--- src/rtl/tx_sched_pkg.sv ---
// tx_sched_pkg: shared types and defaults for the TX frame scheduler.
//   sched_state_t  - scheduler FSM states
//   skid_ent_t     - one skid-buffer entry {tlast tag, byte}
//   MIN_LEN_DEF    - default minimum emitted frame length (bytes, FCS excluded)
//   IFG_CYCLES_DEF - default idle gap after the tlast handshake
package tx_sched_pkg;

  localparam int MIN_LEN_DEF    = 60;
  localparam int IFG_CYCLES_DEF = 12;

  typedef enum logic [2:0] {
    S_IDLE,
    S_FETCH,
    S_PAD,
    S_DRAIN,
    S_IFG
  } sched_state_t;

  typedef struct packed {
    logic       last;
    logic [7:0] data;
  } skid_ent_t;

  // Counter width able to hold 0..n, never narrower than one bit.
  function automatic int cnt_w(input int n);
    return (n < 1) ? 1 : $clog2(n + 1);
  endfunction

endpackage

--- src/rtl/tx_frame_sched_if.sv ---
// tx_frame_sched_if: byte-wide AXI-Stream link from the scheduler to the MAC.
//   tdata  - byte to MAC
//   tvalid - byte valid
//   tlast  - last byte of frame
//   tready - MAC ready
// master = scheduler side, slave = MAC side.
interface tx_frame_sched_if;
  logic [7:0] tdata;
  logic       tvalid;
  logic       tlast;
  logic       tready;

  modport master (output tdata, output tvalid, output tlast, input tready);
  modport slave  (input tdata, input tvalid, input tlast, output tready);
endinterface

--- src/rtl/tx_skid_buf.sv ---
// tx_skid_buf: 2-entry FIFO of {tlast, data} feeding the AXI-Stream output.
//   clk, rst  - clock, synchronous active-high reset (flushes contents)
//   i_push    - write i_ent this cycle
//   i_ent     - entry to write
//   i_ready   - downstream ready
//   o_valid   - head entry valid (registered, independent of i_ready)
//   o_head    - head entry (zero when empty)
//   o_occ     - current occupancy 0..2
//   o_pop     - head consumed this cycle (o_valid & i_ready)
module tx_skid_buf
  import tx_sched_pkg::*;
(
  input  logic      clk,
  input  logic      rst,
  input  logic      i_push,
  input  skid_ent_t i_ent,
  input  logic      i_ready,
  output logic      o_valid,
  output skid_ent_t o_head,
  output logic [1:0] o_occ,
  output logic      o_pop
);

  skid_ent_t [1:0] r_mem;
  logic            r_wp;
  logic            r_rp;
  logic [1:0]      r_occ;
  logic            w_push;

  assign o_valid = (r_occ != 2'd0);
  assign o_pop   = o_valid & i_ready;
  assign o_head  = o_valid ? r_mem[r_rp] : '0;
  assign o_occ   = r_occ;
  // Upstream credit keeps this from ever overflowing; the guard only keeps
  // the pointers coherent if that contract is broken.
  assign w_push  = i_push & ((r_occ != 2'd2) | o_pop);

  always_ff @(posedge clk) begin
    if (rst) begin
      r_mem <= '0;
      r_wp  <= 1'b0;
      r_rp  <= 1'b0;
      r_occ <= 2'd0;
    end else begin
      if (w_push) begin
        r_mem[r_wp] <= i_ent;
        r_wp        <= ~r_wp;
      end
      if (o_pop) r_rp <= ~r_rp;
      r_occ <= 2'(r_occ + {1'b0, w_push} - {1'b0, o_pop});
    end
  end

endmodule

--- src/rtl/tx_frame_sched.sv ---
// tx_frame_sched: schedules one frame at a time from the TX byte buffer to the
// MAC AXI-Stream TX port, zero-padding runts and enforcing an idle gap.
//   clk, rst             - clock, synchronous active-high reset
//   desc_valid/ready     - frame length descriptor handshake
//   desc_len             - payload bytes held in the buffer for this frame
//   btx_empty, btx_data  - buffer empty flag, read data (1 cycle after read)
//   btx_rd_en            - buffer read strobe
//   m_axis               - AXI-Stream master to MAC (tdata/tvalid/tlast/tready)
//   busy                 - not IDLE
//   stall                - buffer underrun while bytes still to fetch
//   len_err              - pulse after a zero-length descriptor is dropped
module tx_frame_sched
  import tx_sched_pkg::*;
#(
  parameter  int SIZE       = 2048,
  parameter  int MIN_LEN    = MIN_LEN_DEF,
  parameter  int IFG_CYCLES = IFG_CYCLES_DEF,
  localparam int LW         = $clog2(SIZE)
) (
  input  logic                clk,
  input  logic                rst,
  input  logic                desc_valid,
  input  logic [LW-1:0]       desc_len,
  output logic                desc_ready,
  input  logic                btx_empty,
  input  logic [7:0]          btx_data,
  output logic                btx_rd_en,
  tx_frame_sched_if.master    m_axis,
  output logic                busy,
  output logic                stall,
  output logic                len_err
);

  localparam int              CW       = LW + 1;
  localparam int              IW       = cnt_w(IFG_CYCLES);
  localparam logic [CW-1:0]   MIN_L    = CW'(MIN_LEN);
  localparam logic [IW-1:0]   IFG_LOAD = (IFG_CYCLES > 0) ? IW'(IFG_CYCLES - 1) : '0;

  sched_state_t  r_state, w_state_nxt;
  logic [CW-1:0] r_rd_rem;      // buffer reads still to issue
  logic [CW-1:0] r_tot_rem;     // skid pushes (data + pad) still to make
  logic          r_pad;         // frame needs zero padding after the data
  logic [IW-1:0] r_ifg_cnt;
  logic          r_inflight;    // read issued last cycle, data on btx_data now
  logic          r_len_err;

  logic          w_accept;
  logic [CW-1:0] w_dlen;
  logic [CW-1:0] w_tot_init;
  logic          w_credit_ok;
  logic          w_rd_en;
  logic          w_pad_push;
  logic          w_push;
  logic          w_last_hs;
  skid_ent_t     w_ent;
  logic          w_sk_valid;
  skid_ent_t     w_head;
  logic [1:0]    w_occ;
  logic          w_pop;

  assign w_accept   = desc_valid & (r_state == S_IDLE);
  assign w_dlen     = {1'b0, desc_len};
  assign w_tot_init = (w_dlen < MIN_L) ? MIN_L : w_dlen;

  // Count bytes already owed to the skid (held + in flight) after this
  // cycle's pop; a new push source may start only while that stays below 2.
  // Steady state with tready=1 is occ=1, inflight=1, pop=1 -> 1 byte/cycle.
  assign w_credit_ok = (({1'b0, w_occ} + 3'(r_inflight) - 3'(w_pop)) < 3'd2);

  assign w_rd_en    = (r_state == S_FETCH) & (r_rd_rem != '0) & ~btx_empty & w_credit_ok;
  // Padding waits for the last data byte to land so ordering is preserved.
  assign w_pad_push = (r_state == S_PAD) & (r_tot_rem != '0) & ~r_inflight & w_credit_ok;
  assign w_push     = r_inflight | w_pad_push;

  assign w_ent.data = r_inflight ? btx_data : 8'h00;
  assign w_ent.last = (r_tot_rem == CW'(1));

  assign w_last_hs  = w_pop & w_head.last;

  tx_skid_buf u_skid (
    .clk     (clk),
    .rst     (rst),
    .i_push  (w_push),
    .i_ent   (w_ent),
    .i_ready (m_axis.tready),
    .o_valid (w_sk_valid),
    .o_head  (w_head),
    .o_occ   (w_occ),
    .o_pop   (w_pop)
  );

  always_comb begin
    w_state_nxt = r_state;
    case (r_state)
      S_IDLE:  if (w_accept && (desc_len != '0)) w_state_nxt = S_FETCH;
      S_FETCH: if (w_rd_en && (r_rd_rem == CW'(1)))
                 w_state_nxt = r_pad ? S_PAD : S_DRAIN;
      S_PAD:   if (w_pad_push && (r_tot_rem == CW'(1))) w_state_nxt = S_DRAIN;
      S_DRAIN: if (w_last_hs) w_state_nxt = (IFG_CYCLES == 0) ? S_IDLE : S_IFG;
      S_IFG:   if (r_ifg_cnt == '0) w_state_nxt = S_IDLE;
      default: w_state_nxt = S_IDLE;
    endcase
  end

  always_ff @(posedge clk) begin
    if (rst) begin
      r_state    <= S_IDLE;
      r_rd_rem   <= '0;
      r_tot_rem  <= '0;
      r_pad      <= 1'b0;
      r_ifg_cnt  <= '0;
      r_inflight <= 1'b0;
      r_len_err  <= 1'b0;
    end else begin
      r_state    <= w_state_nxt;
      r_inflight <= w_rd_en;
      r_len_err  <= w_accept & (desc_len == '0);
      if (w_accept) begin
        r_rd_rem  <= w_dlen;
        r_tot_rem <= w_tot_init;
        r_pad     <= (w_tot_init > w_dlen);
      end else begin
        if (w_rd_en) r_rd_rem  <= r_rd_rem - CW'(1);
        if (w_push)  r_tot_rem <= r_tot_rem - CW'(1);
      end
      if ((r_state == S_DRAIN) && w_last_hs)
        r_ifg_cnt <= IFG_LOAD;
      else if ((r_state == S_IFG) && (r_ifg_cnt != '0))
        r_ifg_cnt <= r_ifg_cnt - IW'(1);
    end
  end

  assign desc_ready    = (r_state == S_IDLE);
  assign busy          = (r_state != S_IDLE);
  assign stall         = (r_state == S_FETCH) & (r_rd_rem != '0) & btx_empty;
  assign len_err       = r_len_err;
  assign btx_rd_en     = w_rd_en;
  assign m_axis.tvalid = w_sk_valid;
  assign m_axis.tdata  = w_head.data;
  assign m_axis.tlast  = w_head.last;

endmodule

--- src/flat_wrapper.sv ---
// flat-port wrapper written by rule: the top's interface ports become plain ports
module tx_frame_sched_flat import tx_sched_pkg::*;
#(
  parameter  int SIZE       = 2048,
  parameter  int MIN_LEN    = MIN_LEN_DEF,
  parameter  int IFG_CYCLES = IFG_CYCLES_DEF,
  localparam int LW         = $clog2(SIZE)
)
  (clk, rst, desc_valid, desc_len, desc_ready, btx_empty, btx_data, btx_rd_en, busy, stall, len_err, m_axis_tdata, m_axis_tvalid, m_axis_tlast, m_axis_tready);
  tx_frame_sched_if m_axis_i ();
  input  logic clk;
  input  logic rst;
  input  logic desc_valid;
  input  logic [LW-1:0] desc_len;
  output logic desc_ready;
  input  logic btx_empty;
  input  logic [7:0] btx_data;
  output logic btx_rd_en;
  output logic busy;
  output logic stall;
  output logic len_err;
  output wire logic [$bits(m_axis_i.tdata)-1:0] m_axis_tdata;
  output wire logic [$bits(m_axis_i.tvalid)-1:0] m_axis_tvalid;
  output wire logic [$bits(m_axis_i.tlast)-1:0] m_axis_tlast;
  input wire logic [$bits(m_axis_i.tready)-1:0] m_axis_tready;
  assign m_axis_tdata = m_axis_i.tdata;
  assign m_axis_tvalid = m_axis_i.tvalid;
  assign m_axis_tlast = m_axis_i.tlast;
  assign m_axis_i.tready = m_axis_tready;
  tx_frame_sched #(.SIZE(SIZE), .MIN_LEN(MIN_LEN), .IFG_CYCLES(IFG_CYCLES)) u_core (.clk(clk), .rst(rst), .desc_valid(desc_valid), .desc_len(desc_len), .desc_ready(desc_ready), .btx_empty(btx_empty), .btx_data(btx_data), .btx_rd_en(btx_rd_en), .m_axis(m_axis_i), .busy(busy), .stall(stall), .len_err(len_err));
endmodule
--- config.mk ---
export PLATFORM = ihp-sg13g2
export DESIGN_NAME = tx_frame_sched_flat
export DESIGN_NICKNAME = d
export VERILOG_FILES = /design/src/rtl/tx_sched_pkg.sv /design/src/rtl/tx_frame_sched_if.sv /design/src/rtl/tx_skid_buf.sv /design/src/rtl/tx_frame_sched.sv /design/src/flat_wrapper.sv
export SDC_FILE = /design/constraint.sdc
export NUM_CORES = 1
export LEC_CHECK = 0
export ABC_AREA = 1
export BUFFER_PORTS_ARGS = -buffer_cell sg13g2_buf_2
export CAP_MARGIN = 20
export CORE_AREA = 20 20 152 155
export CTS_BUF_LIST = sg13g2_buf_4 sg13g2_buf_8
export DETAILED_ROUTE_END_ITERATION = 6
export DIE_AREA = 0 0 172 175
export PLACE_DENSITY_LB_ADDON = 0.15
export SYNTH_ARGS = -nofsm -noshare
export SYNTH_HDL_FRONTEND = slang
export SYNTH_SLANG_ARGS = --single-unit
--- constraint.sdc ---
create_clock -name clk -period 1.5 [get_ports clk]
set_input_delay 0.075 -clock clk [delete_from_list [all_inputs] [get_ports clk]]
set_output_delay 0.075 -clock clk [all_outputs]
set_load 0.03 [all_outputs]
Word-level counts from Yosys, hierarchy flattened. Index checks and enable logic that the tools add are counted.

Output and inout bits: 15. Word-level logic and storage cells: 101. Bits of input ports: 24. Bits in registers: 56.

Reductions and logical operators: 21. Bitwise logic cells: 18. $add $sub $neg: 7. Multiplexer cells: 21. Magnitude comparators: 6. Equality and inequality tests: 12.

Operators by type and width (count): 9-bit two-way mux (4); 11-bit two-way mux (3); 12-bit by 1-bit equality test with 1-bit output (second input constant) (2); 12-bit two-way mux (2); 12-bit nonzero test (2); 12-bit by 1-bit subtractor with 12-bit output (second input constant) (2); 18-bit bitwise mux (1); 3-bit two-way mux (5); 3-bit one-hot mux with 5 select lines (1); 1-bit bitwise AND (12); 12-bit by 11-bit > comparator with 1-bit output (1); 11-bit logical NOT (1); 11-bit by 6-bit < comparator with 1-bit output (second input constant) (1); 11-bit nonzero test (1); 9-bit demux with 1-bit select (1); 4-bit two-way mux (2); 8-bit two-way mux (1); 2-bit nonzero test (4); 3-bit by 2-bit equality test with 1-bit output (second input constant) (2); 1-bit logical AND (6); 2-bit by 1-bit inequality test with 1-bit output (second input constant) (3); 2-bit inequality test (second input constant) (3); 5-bit AND reduction (1); 4-bit logical NOT (1); 17 further kinds (23).

Longest topological paths before layout. Gate-level depths: netlist of the first run.

Depth after elaboration: 9. Mapped depth: 13. Depth with buffers taken out: 13.

Modules after synthesis. From an unflattened synthesis of the first run, not the netlist that was laid out.

Cells, all modules: 499. Area total of the unflattened synthesis: 6520.8 um2.

Modules (own cells, without submodules): tx_frame_sched (times used 1, cells an instance 329, area an instance 4167.5 um2, seq. area each 1665.6 um2); tx_skid_buf (times used 1, cells an instance 170, area an instance 2353.3 um2, seq. area each 1077.8 um2).

Worst setup path after synthesis of the first run. OpenSTA, ideal clock, no wires.

Path type: reg2reg. Start point: register u_core.r_state[2]. End point: register u_core.r_tot_rem[2]. Arrival: 1.236 ns. Period minus slack after synthesis: 1.360 ns. Data required time: 1.376 ns. Cell stages (with the launch flop): 10. Path buffers: 1. Library setup time: 0.124 ns. Path slack: 0.140 ns. Cells stage by stage: dfrbpq_1 > nor2_2 > nand2_1 > inv_1 > nand2_2 > inv_2 > buf_1 > a21oi_1 > nor3_1 > a21oi_1.

Elaborated cells on any way between the ends: 9. Those cells by class: eq/ne (1); mux (1); bitwise (5); reduce/logical (2).

RTL lines: start: declaration (line tx_frame_sched.sv:39) `sched_state_t r_state, w_state_nxt;`; start signal: assignment (line tx_frame_sched.sv:115) `r_state <= w_state_nxt;`; 3-bit logical NOT (*); net desc_ready (line flat_wrapper.sv:15) `output logic desc_ready;`; 1-bit bitwise AND (*) (line tx_frame_sched.sv:61) `assign w_accept = desc_valid & (r_state == S_IDLE);`; 12-bit two-way mux or 2-bit nonzero test (tied branches); end signal: assignment (line tx_frame_sched.sv:120) `r_tot_rem <= w_tot_init;`; end signal: assignment (line tx_frame_sched.sv:124) `if (w_push) r_tot_rem <= r_tot_rem - CW'(1);`; end: declaration (line tx_frame_sched.sv:41) `logic [CW-1:0] r_tot_rem;`.

The timed path passes the listed nets; every way through them passes the cells marked *. A chain may end at the register's enable or synchronous reset.

Worst setup path in the final report of the first run.
Start point: register u_core.r_tot_rem[0]. End point: register u_core.r_tot_rem[3].

Word-level cells in the longest chain between the ends: 6. Elaborated cells on any way between the ends: 9. Those cells by class: add/sub (1); mux (2); bitwise (4); reduce/logical (2).

Ends and longest elaborated chain: parallel branches: the longest is 6 deep, another holds 12-bit by 1-bit subtractor with 12-bit output.

Parallel ways; which one is timed is not known. The select of a mux whose other input is x is not followed.

==> results of run 1 <==
## where the power goes
group	switching [mW]	internal [mW]	total [mW]
clock network	0.323	0.222	0.546
logic	1.41	0.862	2.27
registers	0.202	2.58	2.79
## state kept, by name, indices dropped and copies added, names as in the netlist
| name | flops |
|---|---|
| u_core.r_pad | 1 |
| u_core.u_skid.r_wp | 1 |
| u_core.len_err | 1 |
| u_core.r_inflight | 1 |
| u_core.r_rd_rem | 12 |
| u_core.r_tot_rem | 12 |
| u_core.r_state | 3 |
| u_core.u_skid.o_occ | 2 |
| u_core.r_ifg_cnt | 4 |
| u_core.u_skid.r_mem | 18 |
| u_core.u_skid.r_rp | 1 |
## critical path: stages, from the launching register on
cell and delay [ps]:
dfrbpq_1 250, nor2_1 130, nand2_2 80, nor2_2 80
nand2b_2 90, nand2_2 60, nand2_2 100, inv_2 80
nand2_2 70, buf_4 90, inv_2 60, a22oi_1 80
nor2_1 60
## layer usage
layer | track usage (%) | vias up | wire length, um
Metal1 | - | 1693 | -
Metal2 | 14.0 | 1412 | 6390
Metal3 | 9.12 | 33 | 5360
Metal4 | 0 | 0 | 194
Metal5 | 0 | - | 0
## logic make-up (layout without fill, tap and decap cells)
| kind of cell | count (synthesis) | after routing | synth area share [%] |
|---|---|---|---|
| simple gates | 174 | 174 | 24.4 |
| compound gates | 125 | 125 | 19.5 |
| buf+inv | 77 | 151 | 8.28 |
| flops | 56 | 56 | 46.0 |
| xor+xnor | 7 | 7 | 1.70 |
| other cells | 1 | 56 | 0.122 |
## final cells by class
cell class | count | area share [%]
multi-input combinational | 306 | 38.6
sequential | 56 | 38.8
clock buffer | 9 | 1.85
inverter | 64 | 5.11
timing repair buffer | 78 | 9.90
tie | 56 | 5.75
## repair_timing
item / 4_1_cts / 5_1_grt
resized for setup: 0 / 6
endpoints found under the setup margin: 2 / 26
hold endpoints to repair: 1 / 2
setup buffers: 1 / 11
pin swaps: 1 / 4
cloned: 0 / 0
hold buffers: 1 / 2
## path summary, 6_finish.rpt
path | startpoint | slack (ps) | endpoint | cells after the start
setup / recovery | u_core.r_tot_rem[0]$_SDFFE_PP0P_ | 150 | u_core.r_tot_rem[3]$_SDFFE_PP0P_ | 12
hold / removal | btx_data[7] | 30 | u_core.u_skid.r_mem[7]$_SDFFE_PP0P_ | 3
setup reg to reg | u_core.r_tot_rem[0]$_SDFFE_PP0P_ | 150 | u_core.r_tot_rem[3]$_SDFFE_PP0P_ | 12
hold reg to reg | u_core.r_rd_rem[11]$_SDFFE_PP0P_ | 290 | u_core.r_rd_rem[11]$_SDFFE_PP0P_ | 2
## layout by cell type (no fill, tap or decap), drive strengths merged
cell	n
a21o	3
a21oi	70
a221oi	1
a22oi	6
and2	3
and3	1
buf	84
dfrbpq	56
dlygate4sd3	3
inv	64
nand2	58
nand2b	9
nand3	22
nand3b	1
nand4	1
nor2	53
nor2b	9
nor3	15
nor4	2
o21ai	45
tiehi	56
xnor2	6
xor2	1
==> reports/metrics.cfg, run 1 <==
[clock_network]
cts_tree = built
clk_pin_slew_ps = 50
cts_buffers = 9
ctsHtreeMaxLevel = 3
clk_latency_ps = 240
clock_tree.buffer_depth = 2
cts_root_buf = buf_4
clock-sinks = 56

[detailed_routing]
drt_iter0_drc = 105
ant_nets = 0
dr.pass1.iters = 4
num_vias = 3138
routed_wl_um = 11900
drc = 0
wl_per_cell_um = 21.0
vias_per_cell = 5.51

[global_routing]
grt_pass1_vias = 3225
grt_max_degree = 9
grt_overflow = 0
grt_pass1_wl_um = 19600
track_usage_pct = 5.67
antenna_found_initial = 0

[outcome]
outcome = finished clean

[yosys]
synth_cell_types = 30
synth_area_leaders = dfrbpq_1, a21oi_1, o21ai_1, nand2_1, nor2_1
synth_top_area_share_pct = 46.0
ys_seq_elements = 56
yosys_warnings = 1
synthTopCellsByCount = a21oi_1, inv_1, dfrbpq_1
post-synth-top-area-cell = dfrbpq_1
syn-instance-count = 440
yosysMostFrequentCell = a21oi_1
avgSynthCellArea_sq_um = 13.5
ys_seq_area_share_pct = 46.0
ys.flop_type = dfrbpq_1
netlist_area_sq_um = 5960

[place]
place.detailed.hpwl_um = 9620
post-place-cells = 545
gp_congestion = 0.510
placed_cell_area_sq_um = 6770
portBuffers = 38
dp_slack_ps = 7.33

[floorplanning]
start_util_pct = 34.3
dieArea_sq_um = 30100
die_height_um = 175
rows = 35
core_sq_um = 17400
ioPinCount = 39
n_tap_cell = 0
chipWidth_um = 172

[sta]
fin_skew_ps = 6.10
whs_ps = 29.4
max_freq_mhz = 742
rsz0062_at_grt = true
hold_violations = 0
slew_violations = 0
worst_slew_pin_slew_ps = 236
setup_viol = 0
post-route-min-period_ps = 1350
fanout_violations = 0
final.setup.worst_slack_ps = 152
finalCritPeriodShare_pct = 89.9
setup_tns_ps = 0
max_slew_margin_pct = 90.6

[layout]
nFillCells = 1157
stdcell_count = 569
syn_to_final_growth_pct = 18.7
multi_input_area_sq_um = 2730
fin_util_pct = 40.6
drive_gt1_share_pct = 13.7
seq_area_sq_um = 2740
final_cell_area_sq_um = 7070
final_nets = 595
n_antenna_cell = 0

[setup_path]
cp_max_fo = 6
crit_type = flip-flop to flip-flop
crit_arrival_ps = 1470
cp.required_ps = 1620
end_kind = flip-flop
critPathLaunchType = flip-flop

[power_and_ir_drop]
power_density_nw_per_um2 = 792
p_total_mw = 5.60
max-vdd-ir-drop_mv = 10.3
leakage_nw = 660

[run]
cap_violations = 0

[hold_path]
hold_class = input pin to flip-flop

(Power assumes the default switching activity.)
==> inputs of run 2 (changes only) <==
==> constraint.sdc (replaced) <==
create_clock -name clk -period 1.5 [get_ports clk]
set_input_delay 0 -clock clk [delete_from_list [all_inputs] [get_ports clk]]
set_output_delay 0 -clock clk [all_outputs]
set_load 0.03 [all_outputs]
==> reports/metrics.cfg, run 2 (synthesized netlist as in run 1, its figures left out) <==
[global_routing]
grt_max_degree = 9
grt_overflow = 0
antenna_found_initial = 0
grt_pass1_vias = 3197
track_usage_pct = 5.65
grt_pass1_wl_um = 19500

[place]
gp_congestion = 0.510
place.detailed.hpwl_um = 9730
dp_slack_ps = 18.9
portBuffers = 38
placed_cell_area_sq_um = 6770

[setup_path]
cp.required_ps = 1610
crit_type = flip-flop to flip-flop
reg2reg_slack_ps = 140
crit_arrival_ps = 1470
end_kind = flip-flop
cp_max_fo = 7
critPathLaunchType = flip-flop

[layout]
final_cell_mix = a21oi_1, inv_1, dfrbpq_1, tiehi, nand2_1
reg_top3 = u_core.u_skid.r_mem: 18 flops, u_core.r_rd_rem: 12 flops, u_core.r_tot_rem: 12 flops
largest_reg_flops = 18
n_antenna_cell = 0
top_register = u_core.u_skid.r_mem
syn_to_final_growth_pct = 19.8
final_cell_area_sq_um = 7140
final_common_cell = a21oi_1
drive_gt1_share_pct = 13.1
final_nets = 598

[sta]
post-route-min-period_ps = 1360
max_slew_margin_pct = 90.6
slew_violations = 0
setup_viol = 0
finalCritPeriodShare_pct = 90.5
max_freq_mhz = 737
fanout_violations = 0
setup_tns_ps = 0
whs_ps = 17.9
hold_violations = 0
worst_slew_pin_slew_ps = 236
final.setup.worst_slack_ps = 142
fin_skew_ps = 7.04

[detailed_routing]
wl_metal2_um = 6610
vias_per_cell = 5.38
drc = 0
wl_metal4_um = 101
drt_iter0_drc = 124
routed_wl_um = 12100
num_vias = 3075
wl_metal3_um = 5350
wl_per_cell_um = 21.1
ant_nets = 0
dr.pass1.iters = 4

[hold_path]
hold_class = input pin to flip-flop

[power_and_ir_drop]
power_density_nw_per_um2 = 780
max-vdd-ir-drop_mv = 9.84
leakage_nw = 660

[floorplanning]
chipWidth_um = 172
core_sq_um = 17400
rows = 35
ioPinCount = 39
die_height_um = 175
n_tap_cell = 0
dieArea_sq_um = 30100
start_util_pct = 34.3

[run]
cap_violations = 0

[clock_network]
cts_tree = built
clock_tree.buffer_depth = 2
ctsHtreeMaxLevel = 3
cts_root_buf = buf_4
clk_pin_slew_ps = 60
clk_latency_ps = 240
clock-sinks = 56
cts_buffers = 9

[outcome]
outcome = finished clean

-- run 2: changes by cell type in the layout (fill, tap and decap cells not counted), sizes merged --
cell	before	now
buf	84	80
dlygate4sd3	3	10
-- run 2: repair_timing --
action	4_1_cts	5_1_grt
pin swaps	1	2
setup buffers	1	7
setup endpoints to repair	1	25
cloned	0	0
resized for setup	0	4
hold buffers	10	0
endpoints found under the hold margin	16	0
-- run 2: final cells by class --
type / count / area, sq um
fillers: 1143 / 10300
flip-flops and latches: 56 / 2740
multi-input cells: 306 / 2720
repair buffers: 81 / 777
tie cells: 56 / 406
inverters: 64 / 361
clock buffers: 9 / 131
-- run 2: critical path, stage by stage, from the launching register on --
cell and delay, ps:
dfrbpq_1 220, nor2_2 90, nand2_2 70, nor2_1 60, nor2b_2 120, nand2_2 70
nand2_2 70, nand2_2 80, nor2_2 140, buf_2 150, o21ai_1 80, a21oi_1 80
-- run 2: through the flow --
step / power [mW] / cells / util [%]
after floorplan: 4.39 / 495 / -
after global routing: 5.96 / 572 / 41.0
after global placement: 4.98 / 545 / 38.9
after CTS: 5.57 / 565 / 40.7
final: 5.57 / 572 / 41.0
after detailed placement: 4.99 / 545 / 38.9
-- run 2: routing by layer --
metal | up-vias | part of all wire (%) | track usage (%)
Metal1 | 1699 | - | -
Metal2 | 1343 | 55 | 13.9
Metal3 | 33 | 44 | 9.07
Metal4 | 0 | 0.84 | 0.0446
Metal5 | - | 0 | 0
-- run 2: worst paths after layout --
path,startpoint,end,depth (start not counted)
min reg2reg,u_core.r_rd_rem[11]$_SDFFE_PP0P_,u_core.r_rd_rem[11]$_SDFFE_PP0P_,2
max,u_core.r_state[0]$_SDFFE_PP0P_,u_core.u_skid.r_mem[8]$_SDFFE_PP0P_,11
max reg2reg,u_core.r_state[0]$_SDFFE_PP0P_,u_core.u_skid.r_mem[8]$_SDFFE_PP0P_,11
min,desc_len[9],u_core.r_rd_rem[9]$_SDFFE_PP0P_,3
-- run 2: power breakdown --
group | switching [mW] | total, mW | internal [mW]
registers | 0.206 | 2.79 | 2.58
logic | 1.40 | 2.23 | 0.835
clock network | 0.328 | 0.550 | 0.222
total | 1.93 | 5.57 | 3.64
==> inputs of run 3 (changes only) <==
--- a/config.mk
+++ b/config.mk
@@ -8,10 +8,10 @@
 export ABC_AREA = 1
 export BUFFER_PORTS_ARGS = -buffer_cell sg13g2_buf_2
 export CAP_MARGIN = 20
-export CORE_AREA = 20 20 152 155
+export CORE_AREA = 18 18 150 153
 export CTS_BUF_LIST = sg13g2_buf_4 sg13g2_buf_8
 export DETAILED_ROUTE_END_ITERATION = 6
-export DIE_AREA = 0 0 172 175
+export DIE_AREA = 0 0 168 171
 export PLACE_DENSITY_LB_ADDON = 0.15
 export SYNTH_ARGS = -nofsm -noshare
 export SYNTH_HDL_FRONTEND = slang
==> reports/metrics.cfg, run 3 (synthesized netlist as in run 1, its figures left out) <==
[outcome]
outcome = finished clean

[sta]
hold_violations = 0
final.setup.worst_slack_ps = 98.2
setup_tns_ps = 0
finalCritPeriodShare_pct = 93.5
max_slew_margin_pct = 89.8
post-route-min-period_ps = 1400
fin_skew_ps = 8.88
whs_ps = 15.5
fanout_violations = 0
slew_violations = 0
setup_viol = 0
worst_slew_pin_slew_ps = 256
max_freq_mhz = 713

[power_and_ir_drop]
max-vdd-ir-drop_mv = 6.72
p_total_mw = 5.56
leakage_nw = 661
power_density_nw_per_um2 = 783

[global_routing]
track_usage_pct = 5.88
grt_pass1_vias = 3182
grt_max_degree = 9
grt_pass1_wl_um = 19300
antenna_found_initial = 0
grt_overflow = 0

[layout]
nFillCells = 1149
multi_input_area_sq_um = 2720
top_register = u_core.u_skid.r_mem
n_antenna_cell = 0
reg_top3 = u_core.u_skid.r_mem: 18 flops, u_core.r_rd_rem: 12 flops, u_core.r_tot_rem: 12 flops
syn_to_final_growth_pct = 19.1
drive_gt1_share_pct = 12.5
fin_util_pct = 40.8
largest_reg_flops = 18
seq_area_sq_um = 2740
final_cell_mix = a21oi_1, inv_1, dfrbpq_1, tiehi, nand2_1
final_nets = 596
final_cell_area_sq_um = 7100
final_common_cell = a21oi_1
stdcell_count = 570

[setup_path]
worstReg2RegEnd = u_core.r_tot_rem[2]$_SDFFE_PP0P_
r2r_start = u_core.r_tot_rem[4]$_SDFFE_PP0P_
ff2ff_path_depth = 11
cp_max_fo = 8
end_kind = flip-flop
reg2reg_slack_ps = 100
critPathLaunchType = flip-flop
cp.required_ps = 1630
crit_arrival_ps = 1530
cpMostUsedCell = nand2_2
slowest_delay_ps = 210
worstPathCellList = nor2_1, nand3_1, nor2_2, nand2b_2, nand2_2, nand2_2, inv_2, nand2_2, buf_4, o21ai_1, a21oi_1
crit_type = flip-flop to flip-flop
critPathSlowestCell = dfrbpq_1

[detailed_routing]
drt_iter0_drc = 116
wl_per_cell_um = 21.1
ant_nets = 0
routed_wl_um = 12000
wl_metal4_um = 189
num_vias = 3083
wl_metal3_um = 5330
vias_per_cell = 5.41
wl_metal2_um = 6530
dr.pass1.iters = 4
drc = 0

[clock_network]
cts_buffers = 9
ctsHtreeMaxLevel = 3
clk_latency_ps = 250
cts_tree = built
clk_pin_slew_ps = 50
cts_root_buf = buf_4
clock_tree.buffer_depth = 2
clock-sinks = 56

[place]
gp_congestion = 0.515
place.detailed.hpwl_um = 9600
post-place-cells = 545
portBuffers = 38
placed_cell_area_sq_um = 6750
dp_slack_ps = 38.6

[hold_path]
hold_class = input pin to flip-flop
hold_end = u_core.r_inflight$_SDFF_PP0_
min_path_cells = 4
holdCritStartpoint = btx_empty

[floorplanning]
die_height_um = 171
chipWidth_um = 168
core_sq_um = 17400
dieArea_sq_um = 28700
rows = 35
n_tap_cell = 0
start_util_pct = 34.3
ioPinCount = 39

[run]
cap_violations = 0

run 3: worst max-delay path: cells and delay by family (launching register included):
family	cells	cell delay, ps
and+or+nand+nor	7	730
buffers and inverters	2	200
DFF	1	210
AOI/OAI and AO/OA	2	150
run 3: repair_timing:
item	in CTS	in global routing
resized for setup	0	2
setup endpoints to repair	0	13
endpoints found under the hold margin	16	0
setup buffers	0	6
hold buffers	10	0
run 3: worst max-delay path by stage:
| stage | to | cells after the start | startpoint |
|---|---|---|---|
| global placement | u_core.r_tot_rem[2]$_SDFFE_PP0P_ | 11 | u_core.r_tot_rem[4]$_SDFFE_PP0P_ |
| finish | u_core.r_tot_rem[2]$_SDFFE_PP0P_ | 11 | u_core.r_tot_rem[4]$_SDFFE_PP0P_ |
| floorplan | u_core.r_tot_rem[2]$_SDFFE_PP0P_ | 9 | u_core.r_state[2]$_SDFFE_PP0P_ |
| CTS | u_core.r_tot_rem[2]$_SDFFE_PP0P_ | 11 | u_core.r_tot_rem[4]$_SDFFE_PP0P_ |
| detailed placement | u_core.r_tot_rem[2]$_SDFFE_PP0P_ | 11 | u_core.r_tot_rem[4]$_SDFFE_PP0P_ |
| global route | u_core.r_state[0]$_SDFFE_PP0P_ | 9 | u_core.r_tot_rem[4]$_SDFFE_PP0P_ |
run 3: cell type report:
| class | count | share of cell area (%) |
|---|---|---|
| Clock buffer | 9 | 1.84 |
| Inverter | 64 | 5.01 |
| Multi-Input combinational cell | 306 | 38.3 |
| Sequential cell | 56 | 38.7 |
| Tie cell | 56 | 5.73 |
| Timing Repair Buffer | 79 | 10.5 |
run 3: per-layer routing:
layer	up-vias	GRT usage, %	share of wire [%]
Metal1	1695	-	-
Metal4	2	0	1.6
Metal3	25	9.14	44
Metal5	-	0	0.042
Metal2	1361	15.2	54
run 3: where the power goes:
part           switching, mW  internal [mW]
Combinational           1.41          0.822
Clock                  0.326          0.222
Sequential             0.199           2.58
Total                   1.93           3.63
